$ cat src/rtl/multicycle_control_unit_if.sv
// -----------------------------------------------------------------------------
// multicycle_control_unit_if
// Controller <-> datapath bundle: IR opcode and ALU flags in, datapath strobes out.
// Revision: 1.0 - initial release
// -----------------------------------------------------------------------------
`default_nettype none

interface multicycle_control_unit_if #(
  parameter int OP_W = 6,
  parameter int ST_W = 3
);
  logic [OP_W-1:0] OpCode;
  logic            Zero;
  logic            Sign;
  logic            PCWre;
  logic            InsMemRW;
  logic            IRWre;
  logic            RegWre;
  logic [1:0]      RegDst;
  logic            WrRegDSrc;
  logic            ALUSrcA;
  logic            ALUSrcB;
  logic            ExtSel;
  logic            DBDataSrc;
  logic [2:0]      ALUOp;
  logic [1:0]      PCSrc;
  logic            mRD;
  logic            mWR;
  logic [ST_W-1:0] State;

  modport master (
    input  OpCode, Zero, Sign,
    output PCWre, InsMemRW, IRWre, RegWre, RegDst, WrRegDSrc, ALUSrcA, ALUSrcB,
           ExtSel, DBDataSrc, ALUOp, PCSrc, mRD, mWR, State
  );

  modport slave (
    output OpCode, Zero, Sign,
    input  PCWre, InsMemRW, IRWre, RegWre, RegDst, WrRegDSrc, ALUSrcA, ALUSrcB,
           ExtSel, DBDataSrc, ALUOp, PCSrc, mRD, mWR, State
  );
endinterface

`default_nettype wire

$ cat src/rtl/multicycle_control_unit.sv
// -----------------------------------------------------------------------------
// multicycle_control_unit
// IF/ID/EXE/MEM/WB sequencer generating all strobes for the multicycle datapath.
// Revision: 1.0 - initial release
// -----------------------------------------------------------------------------
`default_nettype none

module multicycle_control_unit #(
  parameter int OP_W = 6,
  parameter int ST_W = 3
) (
  input  wire logic                      CLK,
  input  wire logic                      Reset,
  multicycle_control_unit_if.master      bus
);

  typedef enum logic [ST_W-1:0] {
    S_IF   = ST_W'(3'b000),
    S_ID   = ST_W'(3'b001),
    S_EXE  = ST_W'(3'b010),
    S_MEM  = ST_W'(3'b011),
    S_WB   = ST_W'(3'b100),
    S_HALT = ST_W'(3'b111)
  } state_t;

  localparam logic [OP_W-1:0] c_OP_ADD   = OP_W'(6'b000000);
  localparam logic [OP_W-1:0] c_OP_SUB   = OP_W'(6'b000001);
  localparam logic [OP_W-1:0] c_OP_ADDIU = OP_W'(6'b000010);
  localparam logic [OP_W-1:0] c_OP_ANDI  = OP_W'(6'b010000);
  localparam logic [OP_W-1:0] c_OP_AND   = OP_W'(6'b010001);
  localparam logic [OP_W-1:0] c_OP_ORI   = OP_W'(6'b010010);
  localparam logic [OP_W-1:0] c_OP_OR    = OP_W'(6'b010011);
  localparam logic [OP_W-1:0] c_OP_SLL   = OP_W'(6'b011000);
  localparam logic [OP_W-1:0] c_OP_SLTI  = OP_W'(6'b100110);
  localparam logic [OP_W-1:0] c_OP_SLT   = OP_W'(6'b100111);
  localparam logic [OP_W-1:0] c_OP_SW    = OP_W'(6'b110000);
  localparam logic [OP_W-1:0] c_OP_LW    = OP_W'(6'b110001);
  localparam logic [OP_W-1:0] c_OP_BEQ   = OP_W'(6'b110100);
  localparam logic [OP_W-1:0] c_OP_BNE   = OP_W'(6'b110101);
  localparam logic [OP_W-1:0] c_OP_BLTZ  = OP_W'(6'b110110);
  localparam logic [OP_W-1:0] c_OP_J     = OP_W'(6'b111000);
  localparam logic [OP_W-1:0] c_OP_JR    = OP_W'(6'b111001);
  localparam logic [OP_W-1:0] c_OP_JAL   = OP_W'(6'b111010);
  localparam logic [OP_W-1:0] c_OP_HALT  = OP_W'(6'b111111);

  state_t     r_state;
  state_t     w_next;
  logic       w_rtype, w_itype, w_lw, w_sw, w_beq, w_bne, w_bltz;
  logic       w_j, w_jr, w_jal, w_halt, w_sll, w_zext;
  logic       w_branch, w_jump, w_nop, w_taken, w_dec_on;
  logic [2:0] w_aluop;
  logic       w_pcwre, w_insmem, w_irwre, w_regwre, w_mrd, w_mwr;

  always_comb begin : p_decode
    w_rtype = 1'b0; w_itype = 1'b0; w_lw = 1'b0; w_sw = 1'b0;
    w_beq = 1'b0; w_bne = 1'b0; w_bltz = 1'b0;
    w_j = 1'b0; w_jr = 1'b0; w_jal = 1'b0; w_halt = 1'b0;
    w_sll = 1'b0; w_zext = 1'b0; w_aluop = 3'b000;
    case (bus.OpCode)
      c_OP_ADD:   w_rtype = 1'b1;
      c_OP_SUB:   begin w_rtype = 1'b1; w_aluop = 3'b001; end
      c_OP_ADDIU: w_itype = 1'b1;
      c_OP_ANDI:  begin w_itype = 1'b1; w_zext = 1'b1; w_aluop = 3'b100; end
      c_OP_AND:   begin w_rtype = 1'b1; w_aluop = 3'b100; end
      c_OP_ORI:   begin w_itype = 1'b1; w_zext = 1'b1; w_aluop = 3'b011; end
      c_OP_OR:    begin w_rtype = 1'b1; w_aluop = 3'b011; end
      c_OP_SLL:   begin w_rtype = 1'b1; w_sll = 1'b1; w_aluop = 3'b010; end
      c_OP_SLTI:  begin w_itype = 1'b1; w_aluop = 3'b110; end
      c_OP_SLT:   begin w_rtype = 1'b1; w_aluop = 3'b110; end
      c_OP_SW:    w_sw = 1'b1;
      c_OP_LW:    w_lw = 1'b1;
      c_OP_BEQ:   begin w_beq = 1'b1; w_aluop = 3'b001; end
      c_OP_BNE:   begin w_bne = 1'b1; w_aluop = 3'b001; end
      c_OP_BLTZ:  begin w_bltz = 1'b1; w_aluop = 3'b001; end
      c_OP_J:     w_j = 1'b1;
      c_OP_JR:    w_jr = 1'b1;
      c_OP_JAL:   w_jal = 1'b1;
      c_OP_HALT:  w_halt = 1'b1;
      default:    ;
    endcase
  end

  assign w_branch = w_beq | w_bne | w_bltz;
  assign w_jump   = w_j | w_jr | w_jal;
  assign w_nop    = ~(w_rtype | w_itype | w_lw | w_sw | w_branch | w_jump | w_halt);
  assign w_taken  = (w_beq & bus.Zero) | (w_bne & ~bus.Zero) | (w_bltz & bus.Sign);

  always_ff @(posedge CLK) begin
    if (!Reset) r_state <= S_IF;
    else        r_state <= w_next;
  end

  always_comb begin : p_next_out
    w_next   = S_IF;
    w_dec_on = 1'b0;
    w_pcwre  = 1'b0; w_insmem = 1'b0; w_irwre = 1'b0;
    w_regwre = 1'b0; w_mrd    = 1'b0; w_mwr   = 1'b0;
    case (r_state)
      S_IF: begin
        w_next = S_ID; w_insmem = 1'b1; w_irwre = 1'b1;
      end
      S_ID: begin
        w_dec_on = 1'b1;
        if (w_jump | w_nop) begin
          w_next = S_IF; w_pcwre = 1'b1; w_regwre = w_jal;
        end else if (w_halt) begin
          w_next = S_HALT;
        end else begin
          w_next = S_EXE;
        end
      end
      S_EXE: begin
        w_dec_on = 1'b1;
        if (w_branch)         begin w_next = S_IF; w_pcwre = 1'b1; end
        else if (w_lw | w_sw) w_next = S_MEM;
        else                  w_next = S_WB;
      end
      S_MEM: begin
        w_dec_on = 1'b1;
        if (w_sw)      begin w_next = S_IF; w_pcwre = 1'b1; w_mwr = 1'b1; end
        else if (w_lw) begin w_next = S_WB; w_mrd = 1'b1; end
      end
      S_WB: begin
        w_dec_on = 1'b1; w_next = S_IF; w_pcwre = 1'b1; w_regwre = 1'b1;
      end
      S_HALT:  w_next = S_HALT;
      default: w_next = S_IF;
    endcase
  end

  // Reset low must suppress every state-changing strobe, including an abort in WB/MEM.
  assign bus.PCWre    = w_pcwre  & Reset;
  assign bus.InsMemRW = w_insmem & Reset;
  assign bus.IRWre    = w_irwre  & Reset;
  assign bus.RegWre   = w_regwre & Reset;
  assign bus.mRD      = w_mrd    & Reset;
  assign bus.mWR      = w_mwr    & Reset;

  assign bus.ALUSrcA   = w_dec_on & w_sll;
  assign bus.ALUSrcB   = w_dec_on & (w_itype | w_lw | w_sw);
  assign bus.ExtSel    = w_dec_on & ~w_zext;
  assign bus.DBDataSrc = w_dec_on & w_lw;
  assign bus.ALUOp     = w_dec_on ? w_aluop : 3'b000;
  assign bus.WrRegDSrc = w_dec_on & ~w_jal;
  assign bus.RegDst    = !w_dec_on ? 2'b00 : w_jal ? 2'b00 : w_rtype ? 2'b10 : 2'b01;
  assign bus.PCSrc     = !w_dec_on           ? 2'b00 :
                         (w_j | w_jal)       ? 2'b11 :
                         w_jr                ? 2'b10 :
                         w_taken             ? 2'b01 : 2'b00;
  assign bus.State     = r_state;

endmodule

`default_nettype wire
$ cat src/flat_wrapper.sv
// flat-port wrapper written by rule: the top's interface ports become plain ports
module multicycle_control_unit_flat 
#(
  parameter int OP_W = 6,
  parameter int ST_W = 3
)
  (CLK, Reset, bus_OpCode, bus_Zero, bus_Sign, bus_PCWre, bus_InsMemRW, bus_IRWre, bus_RegWre, bus_RegDst, bus_WrRegDSrc, bus_ALUSrcA, bus_ALUSrcB, bus_ExtSel, bus_DBDataSrc, bus_ALUOp, bus_PCSrc, bus_mRD, bus_mWR, bus_State);
  multicycle_control_unit_if #(.OP_W(OP_W), .ST_W(ST_W)) bus_i ();
  input  wire logic CLK;
  input  wire logic Reset;
  input wire logic [$bits(bus_i.OpCode)-1:0] bus_OpCode;
  input wire logic [$bits(bus_i.Zero)-1:0] bus_Zero;
  input wire logic [$bits(bus_i.Sign)-1:0] bus_Sign;
  output wire logic [$bits(bus_i.PCWre)-1:0] bus_PCWre;
  output wire logic [$bits(bus_i.InsMemRW)-1:0] bus_InsMemRW;
  output wire logic [$bits(bus_i.IRWre)-1:0] bus_IRWre;
  output wire logic [$bits(bus_i.RegWre)-1:0] bus_RegWre;
  output wire logic [$bits(bus_i.RegDst)-1:0] bus_RegDst;
  output wire logic [$bits(bus_i.WrRegDSrc)-1:0] bus_WrRegDSrc;
  output wire logic [$bits(bus_i.ALUSrcA)-1:0] bus_ALUSrcA;
  output wire logic [$bits(bus_i.ALUSrcB)-1:0] bus_ALUSrcB;
  output wire logic [$bits(bus_i.ExtSel)-1:0] bus_ExtSel;
  output wire logic [$bits(bus_i.DBDataSrc)-1:0] bus_DBDataSrc;
  output wire logic [$bits(bus_i.ALUOp)-1:0] bus_ALUOp;
  output wire logic [$bits(bus_i.PCSrc)-1:0] bus_PCSrc;
  output wire logic [$bits(bus_i.mRD)-1:0] bus_mRD;
  output wire logic [$bits(bus_i.mWR)-1:0] bus_mWR;
  output wire logic [$bits(bus_i.State)-1:0] bus_State;
  assign bus_i.OpCode = bus_OpCode;
  assign bus_i.Zero = bus_Zero;
  assign bus_i.Sign = bus_Sign;
  assign bus_PCWre = bus_i.PCWre;
  assign bus_InsMemRW = bus_i.InsMemRW;
  assign bus_IRWre = bus_i.IRWre;
  assign bus_RegWre = bus_i.RegWre;
  assign bus_RegDst = bus_i.RegDst;
  assign bus_WrRegDSrc = bus_i.WrRegDSrc;
  assign bus_ALUSrcA = bus_i.ALUSrcA;
  assign bus_ALUSrcB = bus_i.ALUSrcB;
  assign bus_ExtSel = bus_i.ExtSel;
  assign bus_DBDataSrc = bus_i.DBDataSrc;
  assign bus_ALUOp = bus_i.ALUOp;
  assign bus_PCSrc = bus_i.PCSrc;
  assign bus_mRD = bus_i.mRD;
  assign bus_mWR = bus_i.mWR;
  assign bus_State = bus_i.State;
  multicycle_control_unit #(.OP_W(OP_W), .ST_W(ST_W)) u_core (.CLK(CLK), .Reset(Reset), .bus(bus_i));
endmodule
$ cat config.mk
export PLATFORM = asap7
export DESIGN_NAME = multicycle_control_unit_flat
export DESIGN_NICKNAME = d
export VERILOG_FILES = /design/src/rtl/multicycle_control_unit_if.sv /design/src/rtl/multicycle_control_unit.sv /design/src/flat_wrapper.sv
export SDC_FILE = /design/constraint.sdc
export NUM_CORES = 1
export LEC_CHECK = 0
export BUFFER_PORTS_ARGS = -buffer_cell BUFx2_ASAP7_75t_R
export CAP_MARGIN = 20
export CELL_PAD_IN_SITES_DETAIL_PLACEMENT = 2
export CELL_PAD_IN_SITES_GLOBAL_PLACEMENT = 2
export CORE_MARGIN = 1
export CORE_UTILIZATION = 32
export CORNER = BC
export CTS_CLUSTER_SIZE = 24
export DETAILED_ROUTE_END_ITERATION = 8
export PLACE_DENSITY_LB_ADDON = 0.1
export SYNTH_ARGS = -nofsm -noshare
export SYNTH_HDL_FRONTEND = slang
export SYNTH_SLANG_ARGS = --single-unit
$ cat constraint.sdc
# times in ps, capacitances in fF
create_clock -name CLK -period 365 [get_ports CLK]
set_clock_uncertainty 15 [all_clocks]
set_input_delay 18.25 -clock CLK [delete_from_list [all_inputs] [get_ports CLK]]
set_output_delay 18.25 -clock CLK [all_outputs]
set_load 0.5 [all_outputs]
==> impl_metrics.toml, run 1 <==
[setup_path]
critPathArrivalTime_ps = 198
r2r_start = "u_core.bus.State[0]"
critPathLaunchType = "flop"
rr_endpoint = "u_core.bus.State[0]"
crit_path_max_fanout = 8
reg2reg_slack_ps = 184
worstRegToRegCells = 5
cp-end-kind = "output pin"
worstSetupPathType = "flop to output pin"
crit_required_ps = 332

[floorplanning]
die_y_um = 8.119
start_util_pct = 33.36
dieArea_um2 = 65.92
core_area_um2 = 35.93
chipWidth_um = 8.119
ios = 31
rows = 22

[global_route]
grt_pass1_wl_um = 540
grt_pass1_vias = 1131
grt_overflow = 0
grt_max_degree = 15
grt_use_total_pct = 6.140

[sta]
setup_violations = 0
worst_slew_pin_slew_ps = 70.30
relSlewSlack_pct = 78.03
drv_slew = 0
fmax_mhz = 4317
fin_crit_sh_pct = 63.46
setup_slack_ps = 133.4
timing.final.crit_period_ps = 231.6
timing_hold_violations_final = 0
tns_ps = 0
rsz0062_at_grt = "false"

[placement]
gp_congestion = 0.4653
place_worst_setup_slack_ps = 160.6
place_hpwl_um = 266.7
dp.cells = 178
port_buffers = 30
placed_area_um2 = 14.42

[synthesis]
ys_seq_area_share_pct = 7.299
yosysUniqueCellTypes = 34
yosysTopAreaCellShare_pct = 12.41
synth_compound_area_share_pct = 27.86
syn_inst = 113
yosysMostFrequentCell = "AND2x2"
synth-adder-area-share_pct = 0
synth_simple_gate_area_share_pct = 48.05
ys_ff_latch = 3
synth_xor_area_share_pct = 4.136
yosys-top-cells-area = "AND2x2 (12%), DFFHQNx1 (7.3%), AND3x1 (6.6%), AND4x1 (6.0%), OA21x2 (6.0%)"
yosysTopAreaCell = "AND2x2"
synth_comb_area_leader = "simple AND/OR/NAND/NOR gates"
synth_top_cells_by_count = "AND2x2 (17), AND3x1 (9), AND4x1 (7), OA21x2 (7)"
synthesis.area_um2 = 11.99
synth-async-reset-ratio_pct = 0
dominantRegCellSynth = "DFFHQNx1"
ys_warn_count = 1
syn_area_per_cell_um2 = 0.1061
synth_nets = 123

[final_layout]
layout-drive-gt1-share_pct = 56.83
design_area_um2 = 14.78
n_antenna_cell = 0
final_cells = 183
largest_reg_flops = 3
nets = 150
area_delta_synth_final_pct = 23.36

[clock_tree]
h-tree-depth = 1
cts.path.max_buffers = 2
clkLatencyLatePin_ps = 25
clkSinkCount = 3
cts_setup_buffers = 0
cts-root-buf = "BUFx2"
cts_buffers = 3
clk_pin_slew_ps = 7
cts_tree = "built"

[worst_hold_path]
min_to = "u_core.bus.State[1]"
hp-class = "input port to flop"
holdPathStages = 3
worstHoldStart = "Reset"

[pwr]
p_int_mw = 0.04932
ir_drop_v = 0.001155
share_comb_of_total_power_pct = 54.5
seq_power_share_pct = 19.4
p_total_mw = 0.07846
netSwitchingFraction_pct = 37.13
pwr_density_cell_mw_per_mm2 = 5307
clock_power_share_pct = 26.1
p_sw_mw = 0.02914
p_leak_nw = 9.921

[drt]
finalWirelength_um = 328
drcViolationCount = 0
num_vias = 1118
drt-initial-drc-count = 17
vias_per_cell = 6.109
wl_per_cell_um = 1.792
postRouteAntennaNets = 0
drt_first_pass_iters = 2

[outcome]
status = "finished clean"

[run]
maxCapViolations = 0
[area by class of cell]
type                       count  area [µm²]
sequential                     3      0.8748
multi-input combinational     92       9.594
tap                           44       1.283
inverter                       9      0.4811
fill                         260       21.14
timing repair buffer          31       2.260
clock buffer                   4      0.2916
[worst max-delay path by stage]
| stage | slack [ps] | startpoint | cells past startpoint | end |
|---|---|---|---|---|
| 2_1_floorplan | 192 | u_core.bus.State[0] | 5 | bus_ALUSrcB |
| 4_1_cts | 133 | u_core.bus.State[0] | 5 | bus_ALUSrcB |
| 3_5_place_dp | 161 | u_core.bus.State[0] | 5 | bus_ALUSrcB |
| 3_3_place_gp | 162 | u_core.bus.State[0] | 5 | bus_ALUSrcB |
| 6_report | 133 | u_core.bus.State[0] | 5 | bus_ALUSrcB |
| 5_1_grt | 127 | u_core.bus.State[2] | 5 | bus_ALUSrcB |
[worst max-delay path, cell delays in order, from the launching register on]
cell and delay, ps:
DFFHQNx1 56, AND2x2 30, XNOR2x1 24, AND2x2 21
OA211x2 27, BUFx2 14
[power by group through the flow]
| stage | logic [mW] | clock network (mW) | registers [mW] |
|---|---|---|---|
| after floorplan | 0.0367 | 0 | 0.0138 |
| after CTS | 0.0432 | 0.0208 | 0.0152 |
| after global placement | 0.0425 | 0 | 0.0154 |
| final | 0.0428 | 0.0205 | 0.0152 |
| after global routing | 0.0450 | 0.0212 | 0.0153 |
| after detailed placement | 0.0429 | 0 | 0.0154 |
[per-stage QoR]
stage | util, % | hold WS [ps]
after floorplan | - | 3.483
after global placement | 40.14 | 24.40
after detailed placement | 40.14 | 24.69
after CTS | 41.15 | 10.48
after global routing | 41.15 | 11.37
final | 41.15 | 11.24
[routing by layer]
metal	share of wire, %	global-route usage (%)	up-vias	wire (µm)
M7	0	0	-	0
M6	0	0	0	0
M5	2.4	0.9174	0	8
M4	6.4	1.998	15	21
M3	46	11.85	48	151
M2	45	14.89	603	146
M1	-	-	452	-
[cells by family after synthesis]
kind of cell	count (synthesis)
simple gates	59
xor+xnor	3
flops	3
compound gates	30
buf+inv	18
[what timing repair did]
| item | in CTS | in global routing |
|---|---|---|
| endpoints found under the hold margin | 1 | 0 |
| resized for setup | 0 | 0 |
| hold buffers | 1 | 0 |
[cell usage in the layout (no fill, tap or decap), drive strengths merged]
master,n
BUF,35
AND2,19
AND3,11
INV,9
AND4,7
OA21,7
NAND2,7
NOR2,7
AO21,6
OA211,5
AO32,4
OR3,3
DFFHQN,3
AO22,2
AOI21,2
OR2,2
NOR3,2
XNOR2,2
XOR2,1
AO221,1
AOI22,1
OAI21,1
OAI22,1
AND5,1
(Power assumes the default switching activity.)
==> inputs of run 2 (changes only) <==
CORE_UTILIZATION = 30   (was 32)
clock period = 239 ps   (was 365 ps; I/O delays follow)
==> run 2 against run 1 <==
- critical path depth stayed put
- largest power group unchanged
- highest routed layer unchanged
- utilization down 2.8 points
- hold slack got worse by 7.4 ps
==> impl_metrics.toml, run 2 (synthesis results as in run 1) <==
[drt]
postRouteAntennaNets = 0
drcViolationCount = 0
vias_per_cell = 6.102
drt_first_pass_iters = 2
num_vias = 1135
drt-initial-drc-count = 27
m2_length_um = 143
wl_per_cell_um = 1.769
wl_m3_um = 153
finalWirelength_um = 329
m4_wirelength_um = 22

[pwr]
netSwitchingFraction_pct = 37.55
p_sw_mw = 0.04535
ir_drop_v = 0.001759
clock_power_share_pct = 26.6
share_comb_of_total_power_pct = 54.4
p_int_mw = 0.07542
p_leak_nw = 10.07
pwr_density_cell_mw_per_mm2 = 8090
seq_power_share_pct = 18.9

[final_layout]
mostFrequentLayoutCells = "BUFx2 (35), AND2x2 (17), AND3x1 (9), AND4x1 (7), OA21x2 (7)"
layout-drive-gt1-share_pct = 57.14
final_common_cell = "BUFx2"
utilization_pct = 38.38
area_delta_synth_final_pct = 24.57
n_antenna_cell = 0
fillers = 285
nets = 151
largest_reg_flops = 3

[placement]
gp_congestion = 0.4688
place_worst_setup_slack_ps = 39.42
port_buffers = 30
place_hpwl_um = 268.4

[clock_tree]
cts-root-buf = "BUFx2"
clkSinkCount = 3
cts.path.max_buffers = 2
cts_setup_buffers = 0
h-tree-depth = 1
cts_tree = "built"
cts_buffers = 3
clkLatencyLatePin_ps = 25
clk_pin_slew_ps = 7

[sta]
setup_violations = 0
fin_crit_sh_pct = 94.93
tns_ps = 0
timing_hold_violations_final = 0
drv_slew = 0
setup_slack_ps = 12.11
fmax_mhz = 4407
timing.final.crit_period_ps = 226.9
worst_slew_pin_slew_ps = 55.24
relSlewSlack_pct = 82.74
rsz0062_at_grt = "false"

[global_route]
grt_pass1_vias = 1152
grt_overflow = 0
grt_use_total_pct = 6.143
grt_max_degree = 15
grt_pass1_wl_um = 539

[floorplanning]
start_util_pct = 30.81
dieArea_um2 = 69.22
chipWidth_um = 8.320
core_area_um2 = 38.90
ios = 31
rows = 23
die_y_um = 8.320

[setup_path]
crit_required_ps = 212
critPathArrivalTime_ps = 200
r2r_start = "u_core.bus.State[0]"
worstSetupPathType = "flop to output pin"
critPathLaunchType = "flop"
crit_path_max_fanout = 8
critPathLaunch = "u_core.bus.State[0]"
cp-end-kind = "output pin"

[run]
maxCapViolations = 0

[outcome]
status = "finished clean"

[worst_hold_path]
hp-class = "input port to flop"
worstHoldStart = "Reset"
## run 2: repair_timing
item	in CTS	in global routing
resized for setup	0	0
endpoints found under the hold margin	1	0
hold buffers	1	0
## run 2: worst paths after layout
check / endpoint / slack, ps / depth (start not counted)
max: bus_ALUSrcB / 12 / 5
min: u_core.bus.State[1] / 4 / 3
max reg2reg: u_core.bus.State[0] / 58 / 5
min reg2reg: u_core.bus.State[1] / 54 / 2
## run 2: area by class of cell
class / instances / area (µm²) / share of cell area (%)
flip-flops and latches: 3 / 0.8748 / 5.859
well taps: 46 / 1.341 / 8.984
repair buffers: 32 / 2.347 / 15.72
clock buffers: 4 / 0.2916 / 1.953
inverters: 9 / 0.4811 / 3.223
multi-input cells: 92 / 9.594 / 64.26
## run 2: routing by layer
metal	global-route usage, %	up-vias	share of wire, %
M7	0	-	0
M6	0	0	0
M5	1.986	0	2.7
M4	1.463	19	6.7
M3	11.65	60	47
M2	14.72	602	43
M1	-	454	-
## run 2: power groups by stage
stage,sequential [mW],clock [mW],combinational (mW)
after global placement,0.0232,0,0.0654
final,0.0229,0.0322,0.0658
after floorplan,0.0211,0,0.0561
after global routing,0.0230,0.0340,0.0692
after detailed placement,0.0233,0,0.0660
after CTS,0.0229,0.0329,0.0665
## run 2: metrics by stage
stage	instances	instance area (µm²)	power (mW)	hold slack [ps]
2_1_floorplan	113	11.98	0.07725	-2.817
3_3_place_gp	181	14.57	0.08855	18.17
3_5_place_dp	181	14.57	0.08930	18.39
4_1_cts	186	14.93	0.1223	3.315
5_1_grt	186	14.93	0.1262	4.227
6_report	186	14.93	0.1208	3.868
## run 2: worst max-delay path, cell delays in order, from the launching register on
cell,delay (ps)
DFFHQNx1,56
AND2x2,30
XNOR2x1,24
AND2x2,22
OA211x2,27
BUFx2,14
==> inputs of run 3 (changes only) <==
==> constraint.sdc (replaced) <==
# times in ps, capacitances in fF
create_clock -name CLK -period 239 [get_ports CLK]
set_clock_uncertainty 15 [all_clocks]
set_input_delay 35.85 -clock CLK [delete_from_list [all_inputs] [get_ports CLK]]
set_output_delay 35.85 -clock CLK [all_outputs]
set_load 0.5 [all_outputs]
==> run 3 against run 2 <==
- highest routed layer unchanged
- combinational power up 7.8%
- setup slack worse by 4.3 ps
- via count up 2.7%
- critical path type unchanged
==> impl_metrics.toml, run 3 (synthesis results as in run 1) <==
[floorplanning]
core_area_um2 = 38.90
die_y_um = 8.320
dieArea_um2 = 69.22
rows = 23
start_util_pct = 30.81
chipWidth_um = 8.320
ios = 31

[clock_tree]
clkLatencyLatePin_ps = 25
cts.path.max_buffers = 2
ctsHoldBuffers = 0
clkSinkCount = 3
cts_buffers = 3
cts_tree = "built"
cts-root-buf = "BUFx2"
clk_pin_slew_ps = 7
h-tree-depth = 1

[final_layout]
utilization_pct = 39.62
mostFrequentLayoutCells = "BUFx2 (34), AND2x2 (17), AND3x1 (9)"
final_cells = 191
final_common_cell = "BUFx2"
layout-drive-gt1-share_pct = 60.00
n_antenna_cell = 0
design_area_um2 = 15.41
largest_reg_flops = 3
nets = 156
fillers = 268
area_delta_synth_final_pct = 28.59

[sta]
setup_violations = 0
rsz0062_at_grt = "false"
tns_ps = 0
timing.final.crit_period_ps = 231.2
setup_slack_ps = 7.832
drv_slew = 0
fin_crit_sh_pct = 96.72
hold_ws_ps = 15.96
relSlewSlack_pct = 83.91
timing_hold_violations_final = 0
fmax_mhz = 4326
worst_slew_pin_slew_ps = 51.48

[pwr]
pwr_density_cell_mw_per_mm2 = 8043
p_total_mw = 0.1240
p_int_mw = 0.07855
seq_power_share_pct = 17.6
ir_drop_v = 0.001604
p_leak_nw = 10.71
p_sw_mw = 0.04539
netSwitchingFraction_pct = 36.62
share_comb_of_total_power_pct = 57.2
clock_power_share_pct = 25.2

[placement]
port_buffers = 30
placed_area_um2 = 14.83
dp.cells = 184
place_hpwl_um = 271.1
gp_congestion = 0.4637
place_worst_setup_slack_ps = 20.73

[setup_path]
rr_endpoint = "u_core.bus.State[0]"
worstRegToRegCells = 7
crit_path_max_fanout = 3
critPathArrivalTime_ps = 180
cp-end-kind = "output pin"
r2r_start = "u_core.bus.State[0]"
critPathLaunchType = "flop"
worstSetupPathType = "flop to output pin"
crit_required_ps = 188
reg2reg_slack_ps = 46

[outcome]
status = "finished clean"

[drt]
num_vias = 1166
finalWirelength_um = 338
vias_per_cell = 6.105
drcViolationCount = 0
postRouteAntennaNets = 0
drt-initial-drc-count = 29
wl_per_cell_um = 1.770
drt_first_pass_iters = 2

[global_route]
grt_max_degree = 15
grt_use_total_pct = 6.044
grt_pass1_vias = 1179
grt_overflow = 0
grt_pass1_wl_um = 548

[worst_hold_path]
hp-class = "input port to flop"
holdPathStages = 2
worstHoldStart = "Reset"
min_to = "u_core.bus.State[1]"

[run]
maxCapViolations = 0
[run 3: cell types whose count changed in the layout (fill, tap and decap cells not counted), sizes merged]
cell  previous run  this run
BUF             36        41
[run 3: per-layer routing]
metal  wire, µm  vias up  track usage (%)
M1            -      465                -
M2          157      634            15.19
M3          147       53            11.27
M4           19       14            1.159
M5           13        0            1.666
M6            0        0                0
M7            0        -                0
[run 3: power groups by stage]
stage               registers (mW)  clock network, mW  logic [mW]
global route                0.0218             0.0321      0.0743
floorplan                   0.0211                  0      0.0561
detailed placement          0.0227                  0      0.0683
finish                      0.0218             0.0313      0.0709
CTS                         0.0218             0.0314      0.0710
global placement            0.0226                  0      0.0678
[run 3: final cells by class]
class                   count  area, µm²  area share (%)
repair buffers             37      2.799           18.16
well taps                  46      1.341           8.704
multi-input cells          92      9.594           62.25
flip-flops and latches      3     0.9040           5.866
clock buffers               4     0.2916           1.892
inverters                   9     0.4811           3.122
[run 3: worst max path at each step]
stage / cells after the start / endpoint / start / slack (ps)
floorplan: 5 / bus_ALUSrcB / u_core.bus.State[0] / 48
global placement: 7 / bus_RegWre / bus_OpCode[2] / 21
detailed placement: 7 / bus_RegWre / bus_OpCode[2] / 21
CTS: 7 / bus_PCWre / u_core.bus.State[1] / 3
global route: 7 / bus_PCWre / u_core.bus.State[0] / 2
finish: 7 / bus_PCWre / u_core.bus.State[0] / 8
[run 3: repair_timing]
action / 4_1_cts / 5_1_grt
endpoints found under the setup margin: 1 / 1
setup buffers: 2 / 1
resized for setup: 2 / 0
[run 3: critical path, cell delays in order, from the launching register on]
cell,delay (ps)
DFFHQNx2,44
BUFx3,18
NOR2x1,13
AND3x1,21
AND4x1,28
AOI21x1,10
OAI21x1,6
BUFx2,14
